$ cat config.mk
export PLATFORM = asap7
export DESIGN_NAME = usb2_ulpi_reg_arb_flat
export DESIGN_NICKNAME = d
export VERILOG_FILES = /design/src/rtl/usb2_ulpi_reg_arb_if.sv /design/src/rtl/usb2_ulpi_reg_arb.sv /design/src/flat_wrapper.sv
export SDC_FILE = /design/constraint.sdc
export NUM_CORES = 1
export LEC_CHECK = 0
export ABC_AREA = 1
export BUFFER_PORTS_ARGS = -buffer_cell BUFx3_ASAP7_75t_R
export CAP_MARGIN = 20
export CORE_ASPECT_RATIO = 0.75
export CORE_UTILIZATION = 40
export CORNER = BC
export CTS_CLUSTER_DIAMETER = 15
export DETAILED_ROUTE_END_ITERATION = 8
export PLACE_DENSITY = 0.64
export SYNTH_ARGS = -nofsm -noshare
export SYNTH_HDL_FRONTEND = slang
export SYNTH_SLANG_ARGS = --single-unit
$ cat constraint.sdc
# times in ps, capacitances in fF
create_clock -name phy_clk -period 468 [get_ports phy_clk]
set_input_delay 93.6 -clock phy_clk [delete_from_list [all_inputs] [get_ports phy_clk]]
set_output_delay 93.6 -clock phy_clk [all_outputs]
set_load 2 [all_outputs]
$ cat src/rtl/usb2_ulpi_reg_arb_if.sv
// Register-access bundle between on-chip requesters, the ULPI register arbiter
// and the ULPI link engine.
interface usb2_ulpi_reg_arb_if #(
  parameter int NUM_REQ = 3
);
  logic [NUM_REQ-1:0]   req_valid;
  logic [NUM_REQ-1:0]   req_we;
  logic [8*NUM_REQ-1:0] req_addr;
  logic [8*NUM_REQ-1:0] req_wdata;
  logic [NUM_REQ-1:0]   req_done;
  logic [NUM_REQ-1:0]   req_err;
  logic [7:0]           req_rdata;
  logic                 phy_dir;
  logic                 pkt_busy;
  logic                 reg_go;
  logic                 reg_we;
  logic [7:0]           reg_addr;
  logic [7:0]           reg_wdata;
  logic                 reg_ack;
  logic                 reg_done;
  logic [7:0]           reg_rdata;
  logic                 busy;

  modport slave (
    input  req_valid, req_we, req_addr, req_wdata,
    input  phy_dir, pkt_busy, reg_ack, reg_done, reg_rdata,
    output req_done, req_err, req_rdata,
    output reg_go, reg_we, reg_addr, reg_wdata, busy
  );

  modport master (
    output req_valid, req_we, req_addr, req_wdata,
    output phy_dir, pkt_busy, reg_ack, reg_done, reg_rdata,
    input  req_done, req_err, req_rdata,
    input  reg_go, reg_we, reg_addr, reg_wdata, busy
  );
endinterface

$ cat src/rtl/usb2_ulpi_reg_arb.sv
// Round-robin arbiter sharing the ULPI PHY register channel among NUM_REQ requesters,
// with PHY-receive preemption before ack and a completion timeout after ack.
module usb2_ulpi_reg_arb #(
  parameter int NUM_REQ     = 3,
  parameter int TIMEOUT_CYC = 255
) (
  input logic                 phy_clk,
  input logic                 reset,
  usb2_ulpi_reg_arb_if.slave  bus
);
  localparam int IDX_W = $clog2(NUM_REQ);
  localparam logic [7:0] TIMEOUT_V = 8'(TIMEOUT_CYC);
  localparam logic [NUM_REQ-1:0] ONEHOT0 = {{(NUM_REQ-1){1'b0}}, 1'b1};
  localparam logic [IDX_W-1:0] LAST_IDX = IDX_W'(NUM_REQ - 1);

  typedef enum logic [2:0] {
    ST_IDLE  = 3'd0,
    ST_ARM   = 3'd1,
    ST_ISSUE = 3'd2,
    ST_WAIT  = 3'd3,
    ST_DONE  = 3'd4,
    ST_ERR   = 3'd5
  } state_t;

  state_t             state_r, state_s;
  logic [IDX_W-1:0]   grant_r, grant_s;
  logic [IDX_W-1:0]   rr_ptr_r, rr_ptr_s;
  logic [IDX_W-1:0]   pick_s;
  logic [IDX_W-1:0]   rr_next_s;
  logic [7:0]         timer_r, timer_s;
  logic               reg_go_r, reg_go_s;
  logic               reg_we_r, reg_we_s;
  logic [7:0]         reg_addr_r, reg_addr_s;
  logic [7:0]         reg_wdata_r, reg_wdata_s;
  logic [NUM_REQ-1:0] done_r, done_s;
  logic [NUM_REQ-1:0] err_r, err_s;
  logic [7:0]         rdata_r, rdata_s;
  logic               busy_r;

  // First requester at or after ptr, searching cyclically; the doubled vector
  // turns the wrap-around search into a plain shift.
  function automatic logic [IDX_W-1:0] rr_pick(input logic [NUM_REQ-1:0] valid,
                                                input logic [IDX_W-1:0]   ptr);
    logic [2*NUM_REQ-1:0] rot;
    logic [IDX_W:0]       idx;
    logic                 found;
    rot     = {valid, valid} >> ptr;
    rr_pick = ptr;
    found   = 1'b0;
    for (int k = 0; k < NUM_REQ; k++) begin
      if (!found && rot[k]) begin
        found   = 1'b1;
        idx     = {1'b0, ptr} + (IDX_W+1)'(k);
        idx     = (idx >= (IDX_W+1)'(NUM_REQ)) ? idx - (IDX_W+1)'(NUM_REQ) : idx;
        rr_pick = idx[IDX_W-1:0];
      end
    end
  endfunction

  assign pick_s    = rr_pick(bus.req_valid, rr_ptr_r);
  assign rr_next_s = (grant_r == LAST_IDX) ? {IDX_W{1'b0}} : grant_r + IDX_W'(1);

  // Next-state and next-register logic for the arbitration FSM.
  always_comb begin
    state_s     = state_r;
    grant_s     = grant_r;
    rr_ptr_s    = rr_ptr_r;
    timer_s     = timer_r;
    reg_go_s    = reg_go_r;
    reg_we_s    = reg_we_r;
    reg_addr_s  = reg_addr_r;
    reg_wdata_s = reg_wdata_r;
    done_s      = {NUM_REQ{1'b0}};
    err_s       = {NUM_REQ{1'b0}};
    rdata_s     = rdata_r;
    case (state_r)
      ST_IDLE: begin
        if (|bus.req_valid) begin
          grant_s     = pick_s;
          reg_we_s    = bus.req_we[pick_s];
          reg_addr_s  = bus.req_addr[{pick_s, 3'b000} +: 8];
          reg_wdata_s = bus.req_wdata[{pick_s, 3'b000} +: 8];
          state_s     = ST_ARM;
        end else begin
          state_s = ST_IDLE;
        end
      end
      ST_ARM: begin
        if (!bus.phy_dir && !bus.pkt_busy) begin
          reg_go_s = 1'b1;
          state_s  = ST_ISSUE;
        end else begin
          reg_go_s = 1'b0;
        end
      end
      ST_ISSUE: begin
        // An accepted ack wins over a simultaneous bus turnaround.
        if (bus.reg_ack) begin
          reg_go_s = 1'b0;
          timer_s  = 8'd0;
          if (bus.reg_done) begin
            rdata_s = reg_we_r ? rdata_r : bus.reg_rdata;
            done_s  = ONEHOT0 << grant_r;
            state_s = ST_DONE;
          end else begin
            state_s = ST_WAIT;
          end
        end else if (bus.phy_dir) begin
          reg_go_s = 1'b0;
          state_s  = ST_ARM;
        end else begin
          reg_go_s = 1'b1;
        end
      end
      ST_WAIT: begin
        if (bus.reg_done) begin
          rdata_s = reg_we_r ? rdata_r : bus.reg_rdata;
          done_s  = ONEHOT0 << grant_r;
          state_s = ST_DONE;
        end else if (timer_r >= TIMEOUT_V) begin
          err_s   = ONEHOT0 << grant_r;
          state_s = ST_ERR;
        end else begin
          timer_s = timer_r + 8'd1;
        end
      end
      ST_DONE, ST_ERR: begin
        rr_ptr_s = rr_next_s;
        state_s  = ST_IDLE;
      end
      default: begin
        reg_go_s = 1'b0;
        state_s  = ST_IDLE;
      end
    endcase
  end

  // State and output registers; reset abandons any in-flight access silently.
  always_ff @(posedge phy_clk or posedge reset) begin
    if (reset) begin
      state_r     <= ST_IDLE;
      grant_r     <= {IDX_W{1'b0}};
      rr_ptr_r    <= {IDX_W{1'b0}};
      timer_r     <= 8'd0;
      reg_go_r    <= 1'b0;
      reg_we_r    <= 1'b0;
      reg_addr_r  <= 8'd0;
      reg_wdata_r <= 8'd0;
      done_r      <= {NUM_REQ{1'b0}};
      err_r       <= {NUM_REQ{1'b0}};
      rdata_r     <= 8'd0;
      busy_r      <= 1'b0;
    end else begin
      state_r     <= state_s;
      grant_r     <= grant_s;
      rr_ptr_r    <= rr_ptr_s;
      timer_r     <= timer_s;
      reg_go_r    <= reg_go_s;
      reg_we_r    <= reg_we_s;
      reg_addr_r  <= reg_addr_s;
      reg_wdata_r <= reg_wdata_s;
      done_r      <= done_s;
      err_r       <= err_s;
      rdata_r     <= rdata_s;
      busy_r      <= (state_s != ST_IDLE);
    end
  end

  assign bus.reg_go    = reg_go_r;
  assign bus.reg_we    = reg_we_r;
  assign bus.reg_addr  = reg_addr_r;
  assign bus.reg_wdata = reg_wdata_r;
  assign bus.req_done  = done_r;
  assign bus.req_err   = err_r;
  assign bus.req_rdata = rdata_r;
  assign bus.busy      = busy_r;
endmodule
$ cat src/flat_wrapper.sv
// flat-port wrapper written by rule: the top's interface ports become plain ports
module usb2_ulpi_reg_arb_flat 
#(
  parameter int NUM_REQ     = 3,
  parameter int TIMEOUT_CYC = 255
)
  (phy_clk, reset, bus_req_valid, bus_req_we, bus_req_addr, bus_req_wdata, bus_phy_dir, bus_pkt_busy, bus_reg_ack, bus_reg_done, bus_reg_rdata, bus_req_done, bus_req_err, bus_req_rdata, bus_reg_go, bus_reg_we, bus_reg_addr, bus_reg_wdata, bus_busy);
  usb2_ulpi_reg_arb_if #(.NUM_REQ(NUM_REQ)) bus_i ();
  input logic phy_clk;
  input logic reset;
  input wire logic [$bits(bus_i.req_valid)-1:0] bus_req_valid;
  input wire logic [$bits(bus_i.req_we)-1:0] bus_req_we;
  input wire logic [$bits(bus_i.req_addr)-1:0] bus_req_addr;
  input wire logic [$bits(bus_i.req_wdata)-1:0] bus_req_wdata;
  input wire logic [$bits(bus_i.phy_dir)-1:0] bus_phy_dir;
  input wire logic [$bits(bus_i.pkt_busy)-1:0] bus_pkt_busy;
  input wire logic [$bits(bus_i.reg_ack)-1:0] bus_reg_ack;
  input wire logic [$bits(bus_i.reg_done)-1:0] bus_reg_done;
  input wire logic [$bits(bus_i.reg_rdata)-1:0] bus_reg_rdata;
  output wire logic [$bits(bus_i.req_done)-1:0] bus_req_done;
  output wire logic [$bits(bus_i.req_err)-1:0] bus_req_err;
  output wire logic [$bits(bus_i.req_rdata)-1:0] bus_req_rdata;
  output wire logic [$bits(bus_i.reg_go)-1:0] bus_reg_go;
  output wire logic [$bits(bus_i.reg_we)-1:0] bus_reg_we;
  output wire logic [$bits(bus_i.reg_addr)-1:0] bus_reg_addr;
  output wire logic [$bits(bus_i.reg_wdata)-1:0] bus_reg_wdata;
  output wire logic [$bits(bus_i.busy)-1:0] bus_busy;
  assign bus_i.req_valid = bus_req_valid;
  assign bus_i.req_we = bus_req_we;
  assign bus_i.req_addr = bus_req_addr;
  assign bus_i.req_wdata = bus_req_wdata;
  assign bus_i.phy_dir = bus_phy_dir;
  assign bus_i.pkt_busy = bus_pkt_busy;
  assign bus_i.reg_ack = bus_reg_ack;
  assign bus_i.reg_done = bus_reg_done;
  assign bus_i.reg_rdata = bus_reg_rdata;
  assign bus_req_done = bus_i.req_done;
  assign bus_req_err = bus_i.req_err;
  assign bus_req_rdata = bus_i.req_rdata;
  assign bus_reg_go = bus_i.reg_go;
  assign bus_reg_we = bus_i.reg_we;
  assign bus_reg_addr = bus_i.reg_addr;
  assign bus_reg_wdata = bus_i.reg_wdata;
  assign bus_busy = bus_i.busy;
  usb2_ulpi_reg_arb #(.NUM_REQ(NUM_REQ), .TIMEOUT_CYC(TIMEOUT_CYC)) u_core (.phy_clk(phy_clk), .reset(reset), .bus(bus_i));
endmodule
# Yosys cells after proc, flatten, opt, wreduce, memory -nomap -nowiden
# Cells that the tools add are included.
# word_totals
in_bits	68
word_cells	90
regBits	48
out_inout_bits	33
# classes
add_sub_neg	7
mux	37
magnitude_cmp	5
eq_ne	9
shift	4
n_reduce_logical	16
# op_table
op	count
two-way mux 8 bit	6
variable part select 24 x 6 -> 8 bit	2
two-way mux 3 bit	11
case mux 8 bit (2 select lines)	2
two-way mux 2 bit	7
case mux 3 bit (4 select lines)	1
adder 8 x 1 -> 8 bit (second input constant)	1
greater-or-equal comparator 8 bit (second input constant)	1
two-way mux 1 bit	7
== test 3 x 2 -> 1 bit (second input constant)	2
== test 3 bit (second input constant)	2
greater-or-equal comparator 3 x 2 -> 1 bit (second input constant)	2
!= test 2 bit (second input constant)	3
case mux 3 bit (2 select lines)	1
>> shifter 6 x 2 -> 3 bit	1
subtractor 2 bit (second input constant)	3
logical NOT 1 bit	4
AND reduction 2 bit	2
AND reduction 4 bit	1
OR reduction 4 bit	1
adder 2 x 1 -> 3 bit (second input constant)	1
adder 2 x 2 -> 3 bit (second input constant)	1
== test 3 x 1 -> 1 bit (second input constant)	1
logical AND 1 bit	3
other kinds (12)	12

# Logic depth before layout (Yosys ltp)
# Gate-level depths: netlist (run 1).
# depth
word_depth	10
mapped_depth	13
ltp_nobuf	12

# Least setup slack after synthesis (run 1)
# No wires, ideal clock.
# synth_timing
kind	input to register
from	in bus_req_valid[1]
to	reg u_core.reg_wdata_r[1], in the netlist u_core.bus.reg_wdata[1]
arrival_ps	258.0
path_slack_ps	194.9
setup_ps	15.0
n_path_buf	0
path_stages	11
t_required_ps	453.0
path_cell_list	INVx1 -> NAND2x1 -> NAND2x2 -> OAI21x1 -> NOR2x2 -> AND2x4 -> INVx2 -> OAI21x1 -> NOR2x2 -> AOI21x1 -> NAND2x2
# synth_via
elab_chain_len	9
word_cells_on_any_way	13
# synth_lines
item	line	text
from (decl)	flat_wrapper.sv:11	input wire logic [$bits(bus_i.req_valid)-1:0] bus_req_valid;
>> shifter 6 x 2 -> 3 bit	usb2_ulpi_reg_arb.sv:47	rot = {valid, valid} >> ptr;
two-way mux 1 bit	usb2_ulpi_reg_arb.sv:51	if (!found && rot[k]) begin
logical NOT 1 bit	usb2_ulpi_reg_arb.sv:51	
logical AND 1 bit	usb2_ulpi_reg_arb.sv:51	
two-way mux 1 bit	usb2_ulpi_reg_arb.sv:51	
logical NOT 1 bit	usb2_ulpi_reg_arb.sv:51	
logical AND 1 bit	usb2_ulpi_reg_arb.sv:51	
two-way mux 2 bit	usb2_ulpi_reg_arb.sv:51	
variable part select 24 x 6 -> 8 bit	usb2_ulpi_reg_arb.sv:82	reg_wdata_s = bus.req_wdata[{pick_s, 3'b000} +: 8];
to (signal assigned)	usb2_ulpi_reg_arb.sv:161	reg_wdata_r <= reg_wdata_s;
to (decl)	usb2_ulpi_reg_arb.sv:34	logic [7:0] reg_wdata_r, reg_wdata_s;
# Several ways; a longest one is shown, not always the timed one.
# A chain may end at the register's enable or synchronous reset.

# Worst setup path in the final report (run 1)
# layout_timing
from	reg u_core.rr_ptr_r[0]
to	reg u_core.reg_wdata_r[1], in the netlist u_core.bus.reg_wdata[1]
# layout_via
elab_chain_len	9
word_cells_on_any_way	22
# layout_lines
item	line	text
from (decl)	usb2_ulpi_reg_arb.sv:27	logic [IDX_W-1:0] rr_ptr_r, rr_ptr_s;
from (signal assigned)	usb2_ulpi_reg_arb.sv:143	rr_ptr_r <= {IDX_W{1'b0}};
from (signal assigned)	usb2_ulpi_reg_arb.sv:156	rr_ptr_r <= rr_ptr_s;
parallel branches: the longest is 7 deep, another holds adder 2 x 1 -> 3 bit	-	
two-way mux 2 bit (*)	usb2_ulpi_reg_arb.sv:51	
variable part select 24 x 6 -> 8 bit (*)	usb2_ulpi_reg_arb.sv:82	
# Every way passes the cells marked *.

==> impl_metrics.env, run 1 <==
export IMPL_final_cell_area_um2=64.2
export IMPL_instances_no_fill=651
export IMPL_crit_path_start="u_core.rr_ptr_r[0]"
export IMPL_synth_area_um2=51.9
export IMPL_hpwl_um=883
export IMPL_end_kind="flop"
export IMPL_die_area_um2=180
export IMPL_die_y_um=11.9
export IMPL_peakVddDrop_mv=6.70
export IMPL_synth_comb_area_leader="compound AO/OA/AOI/OAI gates"
export IMPL_clock_path_buffers=2
export IMPL_grt_pass1_wl_um=1800
export IMPL_ant_nets=0
export IMPL_path_clk_slew_ps=21
export IMPL_synth_ff_type="DFFASRHQNx1"
export IMPL_synthXorXnorAreaFrac=0.00927
export IMPL_layout_drive_gt1_share=0.235
export IMPL_grt_use_total=0.0782
export IMPL_start_kind="flop"
export IMPL_cp_max_fo=19
export IMPL_syn_inst=438
export IMPL_dp_cells=643
export IMPL_p_per_area_nw_per_um2=19000
export IMPL_hold_path_class="reg -> reg"
export IMPL_cts_sinks=48
export IMPL_cts_root_buf="BUFx4"
export IMPL_portBuffers=100
export IMPL_fmax_ghz=3.02
export IMPL_clock_skew_ps=3.47
export IMPL_hp_start="u_core.timer_r[5]"
export IMPL_via_per_inst=6.07
export IMPL_min_period_over_period=0.708
export IMPL_grt_max_degree=49
export IMPL_crit_required_ps=508
export IMPL_start_util=0.407
export IMPL_critPathMaxStageDelay_ps=82
export IMPL_synthToLayoutAreaGrowth_pct=23.7
export IMPL_synthArstFlopShare=1.00
export IMPL_cts_htree_levels=2
export IMPL_tns_ps=0
export IMPL_arrival_ps=372
export IMPL_finalSetupViolCount=0
export IMPL_power_uw=1220
export IMPL_diodes=0
export IMPL_outcome="completed"
export IMPL_synth_commonest_cells="110 x INVx1, 81 x AOI21x1, 48 x DFFASRHQNx1"
export IMPL_avgRoutedWirePerCell_um=1.70
export IMPL_fp_coreArea_um2=128
export IMPL_period_minus_slack_ps=331
export IMPL_clk_latency_ps=44
export IMPL_grt_overflow=0
export IMPL_ctsResizeCount=0
export IMPL_drc_errors=0
export IMPL_tightest_slew_ps=163
export IMPL_synth_avg_cell_area_um2=0.118
export IMPL_synth_top_area_share=0.351
export IMPL_drv_slew=0
export IMPL_drtIter0Drc=95
export IMPL_yosys_area_share_adder=0
export IMPL_ctsHoldBuffers=0
export IMPL_synth_warnings=1
export IMPL_gp_congestion=0.550
export IMPL_cp_slowest_cell="DFFASRHQNx1"
export IMPL_yosysTopAreaCell="DFFASRHQNx1"
export IMPL_hold_violations=0
export IMPL_p_leak_uw=0.0306
export IMPL_rsz0062_at_grt="false"
export IMPL_io_pins=101
export IMPL_rows=36
export IMPL_cts_setup_buffers=0
export IMPL_worst_hold_slack_ps=41.2
export IMPL_vias=3954
export IMPL_synth_compound_area_frac=0.285
export IMPL_worstReg2RegStart="u_core.rr_ptr_r[0]"
export IMPL_cts_buffers=5
export IMPL_maxCapViolations=0
export IMPL_tritoncts="done"
export IMPL_synth_most_common_cell="INVx1"
export IMPL_routed_wl_um=1110
export IMPL_dieWidth_um=15.2
export IMPL_first_pass_iters=4
export IMPL_worstSetupPathType="reg -> reg"
export IMPL_slew_headroom=0.490
export IMPL_grt_pass1_vias=3978
export IMPL_ys_seq_area_frac=0.351
export IMPL_fin_nets=646
export IMPL_synthTopCellsByArea="DFFASRHQNx1 35%, AOI21x1 18%, INVx1 9.3%"
export IMPL_synth_simple_area_share=0.219
export IMPL_placed_area_um2=63.4
export IMPL_ys_ff_latch=48
export IMPL_yosysUniqueCellTypes=28
export IMPL_worstPathCellList="INVx8 -> NAND2x1 -> NAND2x1 -> OAI21x1 -> NOR2x2 -> OAI21x1 -> NAND2x1 -> NOR2x1 -> OAI21x1 -> NAND2x2"
## state kept, by name, summed over array words and instances (netlist names)
signal                flops
u_core.rr_ptr_r           2
u_core.bus.reg_addr       8
u_core.bus.req_rdata      8
u_core.bus.busy           1
u_core.bus.reg_wdata      8
u_core.bus.reg_go         1
u_core.bus.reg_we         1
u_core.grant_r            2
u_core.bus.req_done       3
u_core.bus.req_err        3
u_core.timer_r            8
u_core.state_r            3
## report_power, final
part | switching (uW) | internal (uW)
clock network | 50.5 | 39.4
logic | 531 | 321
registers | 51.4 | 228
total | 633 | 589
## cells by family (layout without fill, tap and decap cells)
family,after synthesis,count (layout)
simple gates,121,121
buf+inv,133,227
flops,48,48
compound gates,132,132
xor+xnor,3,3
other cells,1,48
## final timing paths
path                                           endpoint  slack [ps]  cells after the start
worst min-delay path                  u_core.timer_r[5]          41                      1
max in group asynchronous       u_core.bus.reg_wdata[7]         361                      3
min in group asynchronous        u_core.bus.reg_addr[2]          75                      3
worst max register to register  u_core.bus.reg_wdata[1]         137                     10
worst min register to register        u_core.timer_r[5]          41                      1
worst max-delay path            u_core.bus.reg_wdata[1]         137                     10
## worst max-delay path: cells and delay by family (launching register included)
family | cells | cell delay [ps]
flip-flops | 1 | 82
AO/OA/AOI/OAI | 3 | 96
buffers and inverters | 1 | 19
AND/OR/NAND/NOR | 6 | 121
## routing by layer
metal  vias to the layer above  global-route usage  routed length [um]
M4                          67              0.0349                 122
M5                           0              0.0300                  60
M1                        1585                   -                   -
M7                           -                   0                   0
M2                        2081               0.178                 433
M6                           0                   0                   0
M3                         221               0.143                 488
## area by class of cell
class	instances	area, um2
clock buffer	7	0.758
clock inverter	1	0.0875
fill	692	63.3
inverter	114	5.15
multi-input combinational	256	26.6
sequential	48	18.2
tap	72	2.10
tie	48	2.10
timing repair buffer	105	9.19
## stage by stage
| stage | worst slack (ps) | utilization |
|---|---|---|
| 6_report | 137 | 0.503 |
| 5_1_grt | 124 | 0.503 |
| 4_1_cts | 139 | 0.503 |
| 3_5_place_dp | 117 | 0.497 |
| 3_3_place_gp | 125 | 0.497 |
| 2_1_floorplan | 195 | - |
## placed cells by master, fill, tap and decap left out
cell,Yosys,layout
AND2x2,5,5
AND2x4,1,1
AND3x1,25,25
AND4x1,1,1
AO21x1,20,20
AOI21x1,81,81
BUFx2,14,1
BUFx3,2,105
BUFx4,0,5
BUFx8,0,1
DFFASRHQNx1,48,48
INVx1,110,110
INVx2,2,2
INVx3,1,1
INVx4,0,1
INVx8,1,1
NAND2x1,31,31
NAND2x2,7,7
NAND3x1,1,1
NOR2x1,41,41
NOR2x2,2,2
OA21x2,1,1
OAI21x1,30,30
OR3x1,2,2
OR4x1,3,3
OR5x1,2,2
TIEHIx1,1,48
XNOR2x2,1,1
XOR2x2,2,2
(Power assumes the default switching activity.)
==> inputs of run 2 (changes only) <==
--- a/config.mk
+++ b/config.mk
@@ -13,7 +13,7 @@
 export CORNER = BC
 export CTS_CLUSTER_DIAMETER = 15
 export DETAILED_ROUTE_END_ITERATION = 8
-export PLACE_DENSITY = 0.64
+export PLACE_DENSITY = 0.66
 export SYNTH_ARGS = -nofsm -noshare
 export SYNTH_HDL_FRONTEND = slang
 export SYNTH_SLANG_ARGS = --single-unit
==> constraint.sdc (replaced) <==
# times in ps, capacitances in fF
create_clock -name phy_clk -period 274 [get_ports phy_clk]
set_input_delay 54.8 -clock phy_clk [delete_from_list [all_inputs] [get_ports phy_clk]]
set_output_delay 54.8 -clock phy_clk [all_outputs]
set_load 2 [all_outputs]
==> run 2 against run 1 <==
Compared with the run above:
- worst setup slack worse by 130 ps
- maximum frequency is 25% higher
- sequential cell count stayed put
- clock skew is 0.64 ps lower
- final cell count is 0.92% higher
- final area is 1.2% higher
- die area stayed put
- combinational power is 76% higher
- critical path type unchanged
- highest routed layer unchanged
==> impl_metrics.env, run 2 (synthesized netlist as in run 1, its figures left out) <==
export IMPL_outcome="completed"
export IMPL_grt_pass1_wl_um=1850
export IMPL_tns_ps=0
export IMPL_hold_violations=0
export IMPL_p_leak_uw=0.0315
export IMPL_hpwl_um=889
export IMPL_clock_skew_ps=2.82
export IMPL_cts_htree_levels=2
export IMPL_fmax_ghz=3.77
export IMPL_cp_slowest_cell="DFFASRHQNx1"
export IMPL_rr_endpoint="u_core.bus.reg_wdata[1]"
export IMPL_hold_path_end="u_core.bus.reg_wdata[1]"
export IMPL_placed_area_um2=64.2
export IMPL_dieWidth_um=15.2
export IMPL_clock_path_buffers=2
export IMPL_diodes=0
export IMPL_worstSetupPathType="reg -> reg"
export IMPL_finalSetupViolCount=0
export IMPL_gp_congestion=0.551
export IMPL_start_kind="flop"
export IMPL_vias=4038
export IMPL_crit_path_start="u_core.rr_ptr_r[0]"
export IMPL_start_util=0.407
export IMPL_avgRoutedWirePerCell_um=1.69
export IMPL_end_kind="flop"
export IMPL_critPathMostFrequentCell="NAND2x1"
export IMPL_fp_coreArea_um2=128
export IMPL_layout_drive_gt1_share=0.243
export IMPL_ctsResizeCount=0
export IMPL_power_uw=2120
export IMPL_hold_depth=3
export IMPL_die_area_um2=180
export IMPL_final_common_cell="INVx1"
export IMPL_grt_max_degree=49
export IMPL_fill_cells=715
export IMPL_portBuffers=100
export IMPL_first_pass_iters=3
export IMPL_cts_buffers=5
export IMPL_critPathMaxStageDelay_ps=41
export IMPL_via_per_inst=6.15
export IMPL_cp_max_fo=29
export IMPL_drc_errors=0
export IMPL_synthToLayoutAreaGrowth_pct=25.3
export IMPL_final_cell_mix="110 x INVx1, 109 x BUFx3, 81 x AOI21x1"
export IMPL_r2r_cells=13
export IMPL_final_cell_area_um2=65.0
export IMPL_io_pins=101
export IMPL_clk_latency_ps=44
export IMPL_die_y_um=11.9
export IMPL_drv_slew=0
export IMPL_multi_input_comb_area_um2=26.6
export IMPL_hp_start="bus_req_wdata[17]"
export IMPL_slew_headroom=0.641
export IMPL_grt_use_total=0.0789
export IMPL_crit_required_ps=305
export IMPL_rsz0062_at_grt="false"
export IMPL_crit_family="simple AND/OR/NAND/NOR gates"
export IMPL_hold_path_class="in -> reg"
export IMPL_grt_overflow=0
export IMPL_drtIter0Drc=62
export IMPL_seqCellArea_um2=18.2
export IMPL_ant_nets=0
export IMPL_rows=36
export IMPL_min_period_over_period=0.967
export IMPL_worstPathCellList="BUFx3 -> INVx8 -> NAND2x1 -> NAND2x1 -> OAI21x1 -> NAND2x2 -> NOR2x1 -> INVx1 -> NAND2x1 -> BUFx6f -> AOI21x1 -> OAI21x1 -> NAND2x2"
export IMPL_rrSetupSlack_ps=9
export IMPL_p_per_area_nw_per_um2=32700
export IMPL_maxCapViolations=0
export IMPL_ctsHoldBuffers=0
export IMPL_worstReg2RegStart="u_core.rr_ptr_r[0]"
export IMPL_grt_pass1_vias=4113
export IMPL_fin_nets=653
export IMPL_tightest_slew_ps=115
export IMPL_peakVddDrop_mv=12.5
export IMPL_critPathBufInv=4
export IMPL_routed_wl_um=1110
export IMPL_path_clk_slew_ps=20
export IMPL_period_minus_slack_ps=265
export IMPL_cts_setup_buffers=0
export IMPL_cts_root_buf="BUFx4"
export IMPL_arrival_ps=296
export IMPL_cts_sinks=48
export IMPL_tritoncts="done"
## run 2: cell types whose count changed in the layout (fill, tap and decap cells not counted)
| cell | before | now |
|---|---|---|
| BUFx8 | 1 | 2 |
| BUFx2 | 1 | 0 |
| BUFx6f | 0 | 3 |
| BUFx3 | 105 | 109 |
| INVx4 | 1 | 0 |
## run 2: worst register-to-register path, stage by stage (launching register included)
cell         delay, ps
DFFASRHQNx1         41
BUFx3               26
INVx8               13
NAND2x1              9
NAND2x1             10
OAI21x1             20
NAND2x2             20
NOR2x1              13
INVx1                9
NAND2x1             13
BUFx6f              25
AOI21x1             31
OAI21x1             11
NAND2x2             11
## run 2: final cells by class
cell class                 count  share of cell area
tap                           72              0.0323
clock buffer                   7              0.0132
sequential                    48               0.280
tie                           48              0.0323
multi-input combinational    256               0.410
inverter                     114              0.0792
timing repair buffer         112               0.153
## run 2: layer usage
metal | part of all wire | vias to the layer above | track usage | routed length, um
M3 | 0.44 | 212 | 0.149 | 495
M6 | 0 | 0 | 0 | 0
M2 | 0.40 | 2162 | 0.180 | 443
M5 | 0.052 | 0 | 0.0281 | 58
M7 | 0 | - | 0 | 0
M1 | - | 1598 | - | -
M4 | 0.10 | 66 | 0.0314 | 115
## run 2: worst max-delay path by stage
stage | to | cells after the start
2_1_floorplan | u_core.bus.reg_wdata[1] | 12
6_report | u_core.bus.reg_wdata[1] | 13
3_3_place_gp | u_core.bus.reg_wdata[1] | 13
3_5_place_dp | u_core.bus.reg_wdata[4] | 13
4_1_cts | u_core.bus.reg_wdata[1] | 13
5_1_grt | u_core.bus.reg_wdata[1] | 13
## run 2: power breakdown
| group | internal (uW) | switching, uW |
|---|---|---|
| sequential | 390 | 71.1 |
| clock | 76.8 | 83.9 |
| combinational | 562 | 941 |
| total | 1030 | 1100 |
## run 2: stage by stage
stage	setup WS (ps)	hold WS [ps]	std cells	utilization
2_1_floorplan	35.6	38.1	485	-
3_3_place_gp	14.3	39.2	650	0.503
3_5_place_dp	8.48	40.6	650	0.503
4_1_cts	14.2	21.2	657	0.510
5_1_grt	0.920	19.8	657	0.510
6_report	9.04	21.5	657	0.510
